--- src/rtl/sd_spi_master_if.sv ---
// Host-side register interface of the SD SPI master: transfer request, divider,
// chip-select strobe and completion status.
interface sd_spi_master_if #(
    parameter int unsigned DIV_WIDTH = 8
) ();
    logic                 start;
    logic [7:0]           tx_data;
    logic [DIV_WIDTH-1:0] clk_div;
    logic                 cs_we;
    logic [1:0]           cs_value;
    logic                 busy;
    logic                 done;
    logic [7:0]           rx_data;

    modport master (
        output start, tx_data, clk_div, cs_we, cs_value,
        input  busy, done, rx_data
    );

    modport slave (
        input  start, tx_data, clk_div, cs_we, cs_value,
        output busy, done, rx_data
    );
endinterface

--- src/rtl/sd_spi_master.sv ---
// Byte-oriented SPI mode-0 master for the SD/virtual-disk bus: full-duplex byte
// shift with programmable SCK half-period and two active-low chip selects.
module sd_spi_master #(
    parameter int unsigned DIV_WIDTH = 8
) (
    input  logic           bus_clk,
    input  logic           bus_reset_n,
    sd_spi_master_if.slave host,
    output logic [1:0]     sd_cs,
    output logic           sd_clock,
    output logic           sd_di,
    input  logic           sd_do
);
    // One extra bit so that clk_div = all-ones still gives D = 2^DIV_WIDTH.
    localparam int unsigned CW = DIV_WIDTH + 1;

    typedef enum logic [1:0] {StIdle, StLow, StHigh} state_e;

    state_e        state_q, state_d;
    logic [CW-1:0] div_q, div_d, cnt_q, cnt_d;
    logic [2:0]    bit_q, bit_d;
    logic [7:0]    tx_sr_q, tx_sr_d, rx_sr_q, rx_sr_d, rx_data_q, rx_data_d;
    logic [1:0]    cs_q, cs_d, pend_q, pend_d;
    logic          pend_vld_q, pend_vld_d;
    logic          sck_q, sck_d, mosi_q, mosi_d, done_q, done_d;
    logic          busy, phase_end;

    assign busy      = (state_q != StIdle);
    assign phase_end = (cnt_q == div_q - 1'b1);

    always_comb begin
        state_d    = state_q;
        div_d      = div_q;
        cnt_d      = cnt_q;
        bit_d      = bit_q;
        tx_sr_d    = tx_sr_q;
        rx_sr_d    = rx_sr_q;
        rx_data_d  = rx_data_q;
        cs_d       = cs_q;
        pend_d     = pend_q;
        pend_vld_d = pend_vld_q;
        sck_d      = sck_q;
        mosi_d     = mosi_q;
        done_d     = 1'b0;

        unique case (state_q)
            StIdle: begin
                if (host.start) begin
                    state_d = StLow;
                    div_d   = CW'(host.clk_div) + 1'b1;
                    cnt_d   = '0;
                    bit_d   = 3'd0;
                    tx_sr_d = host.tx_data;
                    mosi_d  = host.tx_data[7];
                end
            end
            StLow: begin
                if (phase_end) begin
                    state_d = StHigh;
                    sck_d   = 1'b1;
                    cnt_d   = '0;
                end else begin
                    cnt_d = cnt_q + 1'b1;
                end
            end
            StHigh: begin
                if (phase_end) begin
                    sck_d = 1'b0;
                    cnt_d = '0;
                    if (bit_q != 3'd7) begin
                        state_d = StLow;
                        bit_d   = bit_q + 1'b1;
                        tx_sr_d = {tx_sr_q[6:0], 1'b0};
                        mosi_d  = tx_sr_q[6];
                    end else begin
                        state_d   = StIdle;
                        mosi_d    = 1'b1;
                        rx_data_d = rx_sr_q;
                        done_d    = 1'b1;
                    end
                end else begin
                    cnt_d = cnt_q + 1'b1;
                end
            end
            default: state_d = StIdle;
        endcase

        // MISO is captured on the edge that opens the last HIGH cycle of each bit.
        if (state_d == StHigh && cnt_d == div_q - 1'b1) begin
            rx_sr_d = {rx_sr_q[6:0], sd_do};
        end

        if (host.cs_we && !busy) begin
            cs_d = host.cs_value;
        end else if (host.cs_we) begin
            pend_d     = host.cs_value;
            pend_vld_d = 1'b1;
        end

        // Deferred select lands together with done; a strobe on that same cycle wins.
        if (done_d) begin
            pend_vld_d = 1'b0;
            if (host.cs_we) begin
                cs_d = host.cs_value;
            end else if (pend_vld_q) begin
                cs_d = pend_q;
            end
        end
    end

    always_ff @(posedge bus_clk or negedge bus_reset_n) begin
        if (!bus_reset_n) begin
            state_q    <= StIdle;
            div_q      <= '0;
            cnt_q      <= '0;
            bit_q      <= 3'd0;
            tx_sr_q    <= 8'h00;
            rx_sr_q    <= 8'h00;
            rx_data_q  <= 8'h00;
            cs_q       <= 2'b00;
            pend_q     <= 2'b00;
            pend_vld_q <= 1'b0;
            sck_q      <= 1'b0;
            mosi_q     <= 1'b1;
            done_q     <= 1'b0;
        end else begin
            state_q    <= state_d;
            div_q      <= div_d;
            cnt_q      <= cnt_d;
            bit_q      <= bit_d;
            tx_sr_q    <= tx_sr_d;
            rx_sr_q    <= rx_sr_d;
            rx_data_q  <= rx_data_d;
            cs_q       <= cs_d;
            pend_q     <= pend_d;
            pend_vld_q <= pend_vld_d;
            sck_q      <= sck_d;
            mosi_q     <= mosi_d;
            done_q     <= done_d;
        end
    end

    assign sd_cs        = ~cs_q;
    assign sd_clock     = sck_q;
    assign sd_di        = mosi_q;
    assign host.busy    = busy;
    assign host.done    = done_q;
    assign host.rx_data = rx_data_q;
endmodule
--- src/flat_wrapper.sv ---
// flat-port wrapper written by rule: the top's interface ports become plain ports
module sd_spi_master_flat 
#(
    parameter int unsigned DIV_WIDTH = 8
)
  (bus_clk, bus_reset_n, sd_cs, sd_clock, sd_di, sd_do, host_start, host_tx_data, host_clk_div, host_cs_we, host_cs_value, host_busy, host_done, host_rx_data);
  sd_spi_master_if #(.DIV_WIDTH(DIV_WIDTH)) host_i ();
  input  logic bus_clk;
  input  logic bus_reset_n;
  output logic [1:0] sd_cs;
  output logic sd_clock;
  output logic sd_di;
  input  logic sd_do;
  input wire logic [$bits(host_i.start)-1:0] host_start;
  input wire logic [$bits(host_i.tx_data)-1:0] host_tx_data;
  input wire logic [$bits(host_i.clk_div)-1:0] host_clk_div;
  input wire logic [$bits(host_i.cs_we)-1:0] host_cs_we;
  input wire logic [$bits(host_i.cs_value)-1:0] host_cs_value;
  output wire logic [$bits(host_i.busy)-1:0] host_busy;
  output wire logic [$bits(host_i.done)-1:0] host_done;
  output wire logic [$bits(host_i.rx_data)-1:0] host_rx_data;
  assign host_i.start = host_start;
  assign host_i.tx_data = host_tx_data;
  assign host_i.clk_div = host_clk_div;
  assign host_i.cs_we = host_cs_we;
  assign host_i.cs_value = host_cs_value;
  assign host_busy = host_i.busy;
  assign host_done = host_i.done;
  assign host_rx_data = host_i.rx_data;
  sd_spi_master #(.DIV_WIDTH(DIV_WIDTH)) u_core (.bus_clk(bus_clk), .bus_reset_n(bus_reset_n), .host(host_i), .sd_cs(sd_cs), .sd_clock(sd_clock), .sd_di(sd_di), .sd_do(sd_do));
endmodule
--- config.mk ---
export PLATFORM = ihp-sg13g2
export DESIGN_NAME = sd_spi_master_flat
export DESIGN_NICKNAME = d
export VERILOG_FILES = /design/src/rtl/sd_spi_master_if.sv /design/src/rtl/sd_spi_master.sv /design/src/flat_wrapper.sv
export SDC_FILE = /design/constraint.sdc
export NUM_CORES = 1
export LEC_CHECK = 0
export ABC_AREA = 1
export BUFFER_PORTS_ARGS = -buffer_cell sg13g2_buf_1
export CORE_UTILIZATION = 50
export DETAILED_ROUTE_END_ITERATION = 12
export GPL_ROUTABILITY_DRIVEN = 0
export HOLD_SLACK_MARGIN = 0.08
export MAX_ROUTING_LAYER = Metal4
export PLACE_DENSITY = 0.84
export SLEW_MARGIN = 20
export SYNTH_ARGS = -nofsm -noshare
export SYNTH_HDL_FRONTEND = slang
export SYNTH_SLANG_ARGS = --single-unit
export TNS_END_PERCENT = 100
--- constraint.sdc ---
create_clock -name bus_clk -period 3.2 [get_ports bus_clk]
set_clock_uncertainty 0.2 [all_clocks]
set_input_delay 0.32 -clock bus_clk [delete_from_list [all_inputs] [get_ports bus_clk]]
set_output_delay 0.32 -clock bus_clk [all_outputs]
set_load 0.05 [all_outputs]
Word level (Yosys, flattened, before mapping)
Cells that the tools add are included.
{ "word_totals": {"register_bits": 54, "latchBits": 0, "mem_bits_rw": 0, "mem_bits_ro": 0, "in_bits": 23, "out_inout_bits": 14, "word_cells": 80, "memories": 0} }
{ "classes": {"addsub": 4, "multipliers": 0, "n_div": 0, "n_lt_le_gt_ge": 0, "eq_ne": 11, "shift": 0, "n_mux": 33, "bitwise_logic": 3, "n_reduce_logical": 16} }
{ "ops": {"columns": ["cell", "count"], "rows": [
  ["2-to-1 mux 7 bit", 3],
  ["== test 9 bit", 2],
  ["2-to-1 mux 9 bit", 2],
  ["one-hot mux 9 bit (2 select lines)", 1],
  ["2-to-1 mux 2 bit", 7],
  ["one-hot mux 7 bit (2 select lines)", 1],
  ["2-to-1 mux 1 bit", 12],
  ["adder 8 x 1 -> 9 bit (second input constant)", 1],
  ["adder 9 x 1 -> 9 bit (second input constant)", 1],
  ["2-to-1 mux 3 bit", 3],
  ["AND reduction 3 bit", 3],
  ["subtractor 9 x 1 -> 9 bit (second input constant)", 1],
  ["!= test 2 x 1 -> 1 bit (second input constant)", 4],
  ["nonzero test 2 bit", 4],
  ["one-hot mux 2 bit (3 select lines)", 1],
  ["one-hot mux 3 bit (2 select lines)", 1],
  ["AND reduction 2 bit", 3],
  ["== test 2 bit (second input constant)", 2],
  ["one-hot mux 1 bit (2 select lines)", 2],
  ["AND reduction 4 bit", 1],
  ["adder 3 x 1 -> 3 bit (second input constant)", 1],
  ["!= test 3 bit (second input constant)", 1],
  ["== test 2 x 1 -> 1 bit (second input constant)", 1],
  ["logical AND 1 bit", 2],
  ["6 further kinds", 7]
]} }

Longest topological paths before layout
Gate-level depths: netlist of run 1.
{ "depth": {"word_depth": 7, "ltp_mapped": 22, "ltp_nobuf": 22} }

Least setup slack after synthesis of run 1
Ideal clock, no wire load.
{ "synth_path": {"path_type": "register to register", "start": "reg u_core.div_q[0]", "end": "reg u_core.rx_sr_q[0]", "arrival_time_ns": 1.822, "path_slack_ns": 1.058, "stages_incl_launch_ff": 18, "synth_period_minus_slack_ns": 2.142, "path_cell_list": "dfrbpq_1 > nor2_2 > nand4_1 > nor2_2 > nand2_2 > nor2_2 > xnor2_1 > xnor2_1 > nand2_2 > buf_4 > o21ai_1 > nand2_1 > nor2_2 > nand2_2 > nor2_2 > nand2_2 > nand2_1 > nand2_1"} }
{ "synth_between": {"elab_chain_len": 6, "elab_cells_between_ends": 10, "cone_classes": "add/sub (1); eq/ne (3); mux (5); reduce/logical (1)"} }
{ "synth_lines": {"columns": ["item", "line", "rtl"], "rows": [
  ["start: declaration", "sd_spi_master.sv:20", "logic [CW-1:0] div_q, div_d, cnt_q, cnt_d;"],
  ["start signal: assignment", "sd_spi_master.sv:128", "div_q <= div_d;"],
  ["subtractor 9 x 1 -> 9 bit *", "sd_spi_master.sv:29", "assign phase_end = (cnt_q == div_q - 1'b1);"],
  ["== test 9 bit *", "sd_spi_master.sv:29", null],
  ["2-to-1 mux 2 bit, on equally long branches", "sd_spi_master.sv:67, sd_spi_master.sv:58", null],
  ["one-hot mux 2 bit (3 select lines) *", "sd_spi_master.sv:46", "unique case (state_q)"],
  ["named net u_core.state_d[1]", "sd_spi_master.sv:19", "state_e state_q, state_d;"],
  ["== test 2 bit *", "sd_spi_master.sv:89", "if (state_d == StHigh && cnt_d == div_q - 1'b1) begin"],
  ["logical AND 1 bit *", "sd_spi_master.sv:89", null],
  ["end signal: assignment", "sd_spi_master.sv:132", "rx_sr_q <= rx_sr_d;"],
  ["end: declaration", "sd_spi_master.sv:22", "logic [7:0] tx_sr_q, tx_sr_d, rx_sr_q, rx_sr_d, rx_data_q, rx_data_d;"]
]} }
The timed path passes the listed nets; every way through them passes the cells marked *.
A chain may end at the register's enable or synchronous reset.

Worst setup path after layout of run 1
{ "layout_path": {"start": "reg u_core.div_q[0]", "end": "reg u_core.rx_sr_q[7]"} }
The elaborated chain is that of the path after synthesis.

==> out/metrics.yaml, run 1 <==
place:
  hpwl_um: 6870
  port_buffers: 36
routing:
  wire_per_inst_um: 19.3
  first_iter_violations: 132
  wirelength_um: 8530
  route.metal4.wl_um: 282
  first_pass_iters: 4
  drtAntennaViolNets: 0
  vias: 2489
  wl_metal2_um: 4510
  metal3WireLength_um: 3730
  vias_per_cell: 5.62
  drc: 0
cts:
  cts_tree: "done"
  post-cts-setup-buffers: 0
  clk_latency_ns: 0.23
  numCtsBuffers: 9
  clockBufferDepth: 2
  cts-root-buf: "buf_4"
  cts_sinks: 54
  postCtsResizedCells: 0
  path_clk_slew_ns: 0.05
  htreeDepth: 3
  hold_buffers: 5
sta:
  worst_slew_pin_slew_ns: 0.238
  max-slew-margin-rel: 0.905
  drv_fanout: 0
  hold_violations: 0
  setup_viol: 0
  tns_ns: 0
  period_minus_slack_ns: 2.65
  slew_violations: 0
  max_freq_mhz: 378
  rsz0062_at_grt: "no"
  fin_crit_sh: 0.828
global_route:
  grt_pass1_wl_um: 14200
  grt_max_degree: 9
  grt-ovfl-total: 0
  grt_pass1_vias: 2509
  antenna_found_initial: 0
  track_usage: 0.0898
floorplan:
  start_util: 0.528
  die_h_um: 138
  die_area_um2: 19100
  rows: 26
  fp.dieW_um: 138
  ios: 37
  n_tap_cell: 0
  core_area_um2: 10100
final_layout:
  final_cell_mix: "nand2_1 (108), inv_1 (56), buf_1 (55)"
  diodes: 0
  multiInputGateArea_um2: 2350
  fillers: 559
  drive_above_1_share: 0.0451
  fin_nets: 466
  syn_to_final_growth_pct: 10.9
  final_common_cell: "nand2_1"
  layout.area.seq_um2: 2650
critical_path:
  cp_data_arrival_time_ns: 2.57
  cp_cell_sequence: "nor2_2 > nand4_1 > nor2_2 > nand2_2 > nor2_2 > xnor2_1 > xnor2_1 > nand2_2 > buf_1 > o21ai_1 > nand2_1 > nor2_2 > nand2_2 > nor2_2 > buf_1 > nand2_2 > nand2_1 > nand2_1"
  cp-start-kind: "register"
  reg2reg_slack_ns: 0.55
  cp_top_family: "simple AND/OR/NAND/NOR gates"
  cpMaxStageDelayCell: "dfrbpq_1"
  worstSetupPathType: "register to register"
  slowest_delay_ns: 0.24
  cp-end-kind: "register"
  critical_path.most_common_cell: "nor2_2"
  cp_max_fo: 8
  path_buf_inv: 2
  required_ns: 3.12
logic_synthesis:
  synth-xor-area-share: 0.0354
  syn-num-nets: 400
  yosys.cell_types.count: 25
  syn-cell-area_um2: 5330
  synthMuxAreaShare: 0.0272
  synth-compound-area-share: 0.0973
  ys_ff_latch: 54
  syn_inst: 377
  synth-simple-area-share: 0.280
  yosysSeqAreaShare: 0.496
  ys_warn_count: 1
  avgSynthCellArea_um2: 14.1
  synth_comb_area_leader: "simple AND/OR/NAND/NOR gates"
power:
  seqPwrFrac: 0.759
  p_total_mw: 1.16
  p_int_mw: 0.996
  clkPwrFrac: 0.210
  leakage_nw: 285
  comb_power_share: 0.031
  p_switching_mw: 0.159
  pwr_density_cell_nw_per_um2: 196
  irDropWorstVdd_v: 0.00314
  switching_share: 0.138
min_path:
  hp-class: "register to register"
status:
  outcome: "finished, final reports clean"
run:
  cap_violations: 0
## cell type report
type | instances | share of cell area
clock inverter | 2 | 0.00184
multi-input combinational | 264 | 0.397
clock buffer | 9 | 0.0221
timing repair buffer | 60 | 0.0814
inverter | 54 | 0.0497
sequential | 54 | 0.448
## cells in the mapped netlist
library cell | n | area (um^2)
nor2b_2 | 1 | 12.7
a22oi_1 | 1 | 10.8
dfrbpq_1 | 54 | 2650
nor2b_1 | 5 | 45.4
nand2b_1 | 2 | 18.1
nor2_1 | 25 | 181
nor3_1 | 4 | 36.3
xor2_1 | 2 | 29.0
nand2_2 | 4 | 43.5
buf_1 | 4 | 29.0
xnor2_1 | 11 | 160
nand2_1 | 108 | 784
nor2_2 | 6 | 65.3
nand3b_1 | 1 | 12.7
a21o_1 | 2 | 25.4
nand3_1 | 29 | 263
a21oi_1 | 20 | 181
mux2_1 | 8 | 145
and3_1 | 1 | 12.7
buf_4 | 1 | 14.5
a221oi_1 | 2 | 29.0
o21ai_1 | 30 | 272
nand4_1 | 1 | 10.9
inv_1 | 54 | 294
or2_1 | 1 | 9.07
## through the flow
stage	cells	hold WS, ns	cell area (um^2)	utilization	setup WS, ns
floorplan	377	0.0613	5330	-	1.06
global placement	427	0.0712	5690	0.563	0.744
detailed placement	427	0.0873	5690	0.563	0.591
CTS	443	0.0964	5910	0.585	0.581
global route	443	0.100	5910	0.585	0.293
finish	443	0.0983	5910	0.585	0.551
## power by group through the flow
stage | clock, mW | combinational [mW] | sequential (mW)
2_1_floorplan | 0 | 0.0120 | 0.890
3_3_place_gp | 0 | 0.0311 | 0.889
3_5_place_dp | 0 | 0.0319 | 0.889
4_1_cts | 0.255 | 0.0356 | 0.877
6_report | 0.243 | 0.0354 | 0.878
5_1_grt | 0.281 | 0.0395 | 0.876
## metal layers
metal   global-route usage  share of wire
Metal5                   -              0
Metal3               0.101           0.44
Metal2               0.164           0.53
Metal4                   0          0.033
## state kept, by name, summed over array words and instances, names as in the netlist
register,flops
u_core.cnt_q,9
u_core.div_q,9
u_core.host.rx_data,8
u_core.rx_sr_q,8
u_core.tx_sr_q,7
u_core.bit_q,3
u_core.cs_q,2
u_core.pend_q,2
u_core.state_q,2
u_core.host.done,1
u_core.pend_vld_q,1
u_core.sd_clock,1
u_core.sd_di,1
## worst min-delay path, cell delays in order (launching register included)
cell	delay [ns]
dfrbpq_1	0.19
nand2_1	0.04
o21ai_1	0.04
## final timing paths
| kind | start | endpoint | cells after the start |
|---|---|---|---|
| min in group asynchronous | bus_reset_n | u_core.div_q[1]$_DFFE_PN0P_ | 1 |
| setup / recovery | u_core.div_q[0]$_DFFE_PN0P_ | u_core.rx_sr_q[7]$_DFFE_PN0P_ | 18 |
| setup reg to reg | u_core.div_q[0]$_DFFE_PN0P_ | u_core.rx_sr_q[7]$_DFFE_PN0P_ | 18 |
| max in group asynchronous | bus_reset_n | u_core.tx_sr_q[0]$_DFFE_PN0P_ | 4 |
| hold reg to reg | u_core.sd_di$_DFFE_PN1P_ | u_core.sd_di$_DFFE_PN1P_ | 2 |
| hold / removal | u_core.sd_di$_DFFE_PN1P_ | u_core.sd_di$_DFFE_PN1P_ | 2 |
## cell families (layout without fill, tap and decap cells)
logic type | Yosys count | count (layout)
AOI/OAI and AO/OA | 55 | 55
xor gates and xnor gates | 13 | 13
buffers and inverters | 59 | 125
DFF | 54 | 54
muxes | 8 | 8
and+or+nand+nor | 188 | 188
(Power assumes the default switching activity.)
==> run 2: changes to the inputs <==
- PLACE_DENSITY: 0.84 -> 0.86
- clock period: 3.2 -> 2.4 ns (I/O delays scaled with it)
==> run 2 against run 1 <==
  * Flip-flop and latch count unchanged
  * First-iteration DRC count increased by 25%
  * Maximum frequency grew 14%
  * Highest routed layer unchanged
  * Clock-buffer cell count did not move
  * Non-clock buffer count grew 33
  * Via count is 9.2% higher
  * Die area did not move
  * Cell count up 7.4%
  * Utilization grew 5.1 points
  * Design area increased by 8.8%
  * Sequential power up 33%
  * Largest power group unchanged
==> out/metrics.yaml, run 2 (synthesis gave the netlist of run 1 again) <==
final_layout:
  diodes: 0
  final_cell_mix: "nand2_1 (91), buf_1 (66), inv_1 (55)"
  fin_nets: 499
  reg_top3: "u_core.cnt_q: 9 flops, u_core.div_q: 9 flops"
  syn_to_final_growth_pct: 20.6
  drive_above_1_share: 0.118
  layout.area.seq_um2: 2650
  stdcell_area_um2: 6430
  fillers: 528
  final_common_cell: "nand2_1"
  multiInputGateArea_um2: 2440
sta:
  max-slew-margin-rel: 0.907
  rsz0062_at_grt: "yes"
  slew_violations: 0
  setup_viol: 0
  tns_ns: 0
  max_freq_mhz: 429
  hold_violations: 0
  worst_slew_pin_slew_ns: 0.232
  drv_fanout: 0
  fin_crit_sh: 0.971
  period_minus_slack_ns: 2.33
cts:
  htreeDepth: 3
  cts_tree: "done"
  cts-root-buf: "buf_4"
  numCtsBuffers: 9
  clk_latency_ns: 0.24
  clockBufferDepth: 2
  path_clk_slew_ns: 0.06
  cts_sinks: 54
global_route:
  grt_pass1_vias: 2602
  grt_max_degree: 9
  track_usage: 0.0958
  grt_pass1_wl_um: 15200
  antenna_found_initial: 0
  grt-ovfl-total: 0
place:
  place_area_um2: 5720
  hpwl_um: 7250
  port_buffers: 36
routing:
  wl_metal2_um: 5350
  vias: 2717
  metal3WireLength_um: 3950
  highest_layer: "Metal4"
  drc: 0
  drtAntennaViolNets: 0
  wire_per_inst_um: 20.6
  vias_per_cell: 5.71
  first_pass_iters: 4
  wirelength_um: 9790
  first_iter_violations: 165
  route.metal4.wl_um: 484
floorplan:
  n_tap_cell: 0
  fp.dieW_um: 138
  die_h_um: 138
  start_util: 0.528
  die_area_um2: 19100
  core_area_um2: 10100
  ios: 37
  rows: 26
critical_path:
  cp_max_fo: 8
  cp-end-kind: "register"
  worstSetupPathType: "register to register"
  cp_top_family: "simple AND/OR/NAND/NOR gates"
  required_ns: 2.32
  path_buf_inv: 3
  critical_path.most_common_cell: "nor2_2"
  slowest_delay_ns: 0.20
  cp-start-kind: "register"
  rr_startpoint: "u_core.div_q[1]$_DFFE_PN0P_"
  cpMaxStageDelayCell: "dfrbpq_2"
  cp_data_arrival_time_ns: 2.25
  cp_cell_sequence: "nor2_2 > nand4_1 > buf_2 > nor2_2 > nand2_2 > nor2_2 > xnor2_1 > xnor2_1 > nand2_2 > buf_8 > o21ai_1 > nand2_1 > nor2_2 > nand2_2 > nor2_2 > nand2_2 > buf_4 > nand2_1 > nand2_1"
  critPathLaunch: "u_core.div_q[1]$_DFFE_PN0P_"
power:
  p_total_mw: 1.56
  irDropWorstVdd_v: 0.00209
  pwr_density_cell_nw_per_um2: 243
  leakage_nw: 263
status:
  outcome: "finished, final reports clean"
run:
  cap_violations: 0
min_path:
  worstHoldStart: "u_core.bit_q[1]$_DFFE_PN0P_"
  hp-class: "register to register"
[run 2: cell count changes in the layout (fill, tap and decap cells not counted), moves of 4 or more]
cell	delta
dlygate4sd3_1	+13
buf_2	+4
buf_1	+11
nand2_2	+17
nand2_1	-17
[run 2: what timing repair did]
| item | 4_1_cts | 5_1_grt |
|---|---|---|
| setup endpoints to repair | 1 | 16 |
| endpoints found under the hold margin | 21 | 0 |
| pin swaps | 1 | 15 |
| gates resized for setup | 0 | 35 |
| setup buffers | 1 | 16 |
| hold buffers | 18 | 0 |
[run 2: routing by layer]
metal	GRT usage	up-vias
Metal5	-	-
Metal4	0	0
Metal1	-	1443
Metal2	0.187	1175
Metal3	0.0995	99
[run 2: power breakdown]
group | switching (mW) | internal, mW | total (mW)
Clock | 0.188 | 0.141 | 0.329
Sequential | 0.00105 | 1.17 | 1.17
Combinational | 0.0313 | 0.0298 | 0.0611
Total | 0.220 | 1.34 | 1.56
[run 2: area by class of cell]
type                            count  share of cell area
Inverter                           54              0.0460
Timing Repair Buffer               93               0.140
Multi-Input combinational cell    264               0.380
Clock inverter                      2             0.00169
Sequential cell                    54               0.412
Clock buffer                        9              0.0203
[run 2: worst min-delay path: cells and delay by family (launching register included)]
family / cells / cell delay [ns]
flops: 1 / 0.18
compound gates: 2 / 0.09
[run 2: worst paths after layout]
path	endpoint	slack, ns	depth (start not counted)
setup / recovery	u_core.rx_sr_q[2]$_DFFE_PN0P_	0.07	19
hold / removal	u_core.bit_q[1]$_DFFE_PN0P_	0.1	2
setup reg to reg	u_core.rx_sr_q[2]$_DFFE_PN0P_	0.07	19
min in group asynchronous	u_core.div_q[2]$_DFFE_PN0P_	0.17	1
hold reg to reg	u_core.bit_q[1]$_DFFE_PN0P_	0.1	2
max in group asynchronous	u_core.host.rx_data[3]$_DFFE_PN0P_	1.40	3
[run 2: through the flow]
stage | std cells | setup slack [ns] | hold slack [ns] | util
3_3_place_gp | 430 | 0.157 | 0.0713 | 0.566
6_report | 476 | 0.0690 | 0.0970 | 0.637
2_1_floorplan | 377 | 0.258 | 0.0613 | -
5_1_grt | 476 | -0.102 | 0.107 | 0.637
4_1_cts | 460 | 0.0480 | 0.0861 | 0.610
3_5_place_dp | 430 | 0.0141 | 0.0831 | 0.566
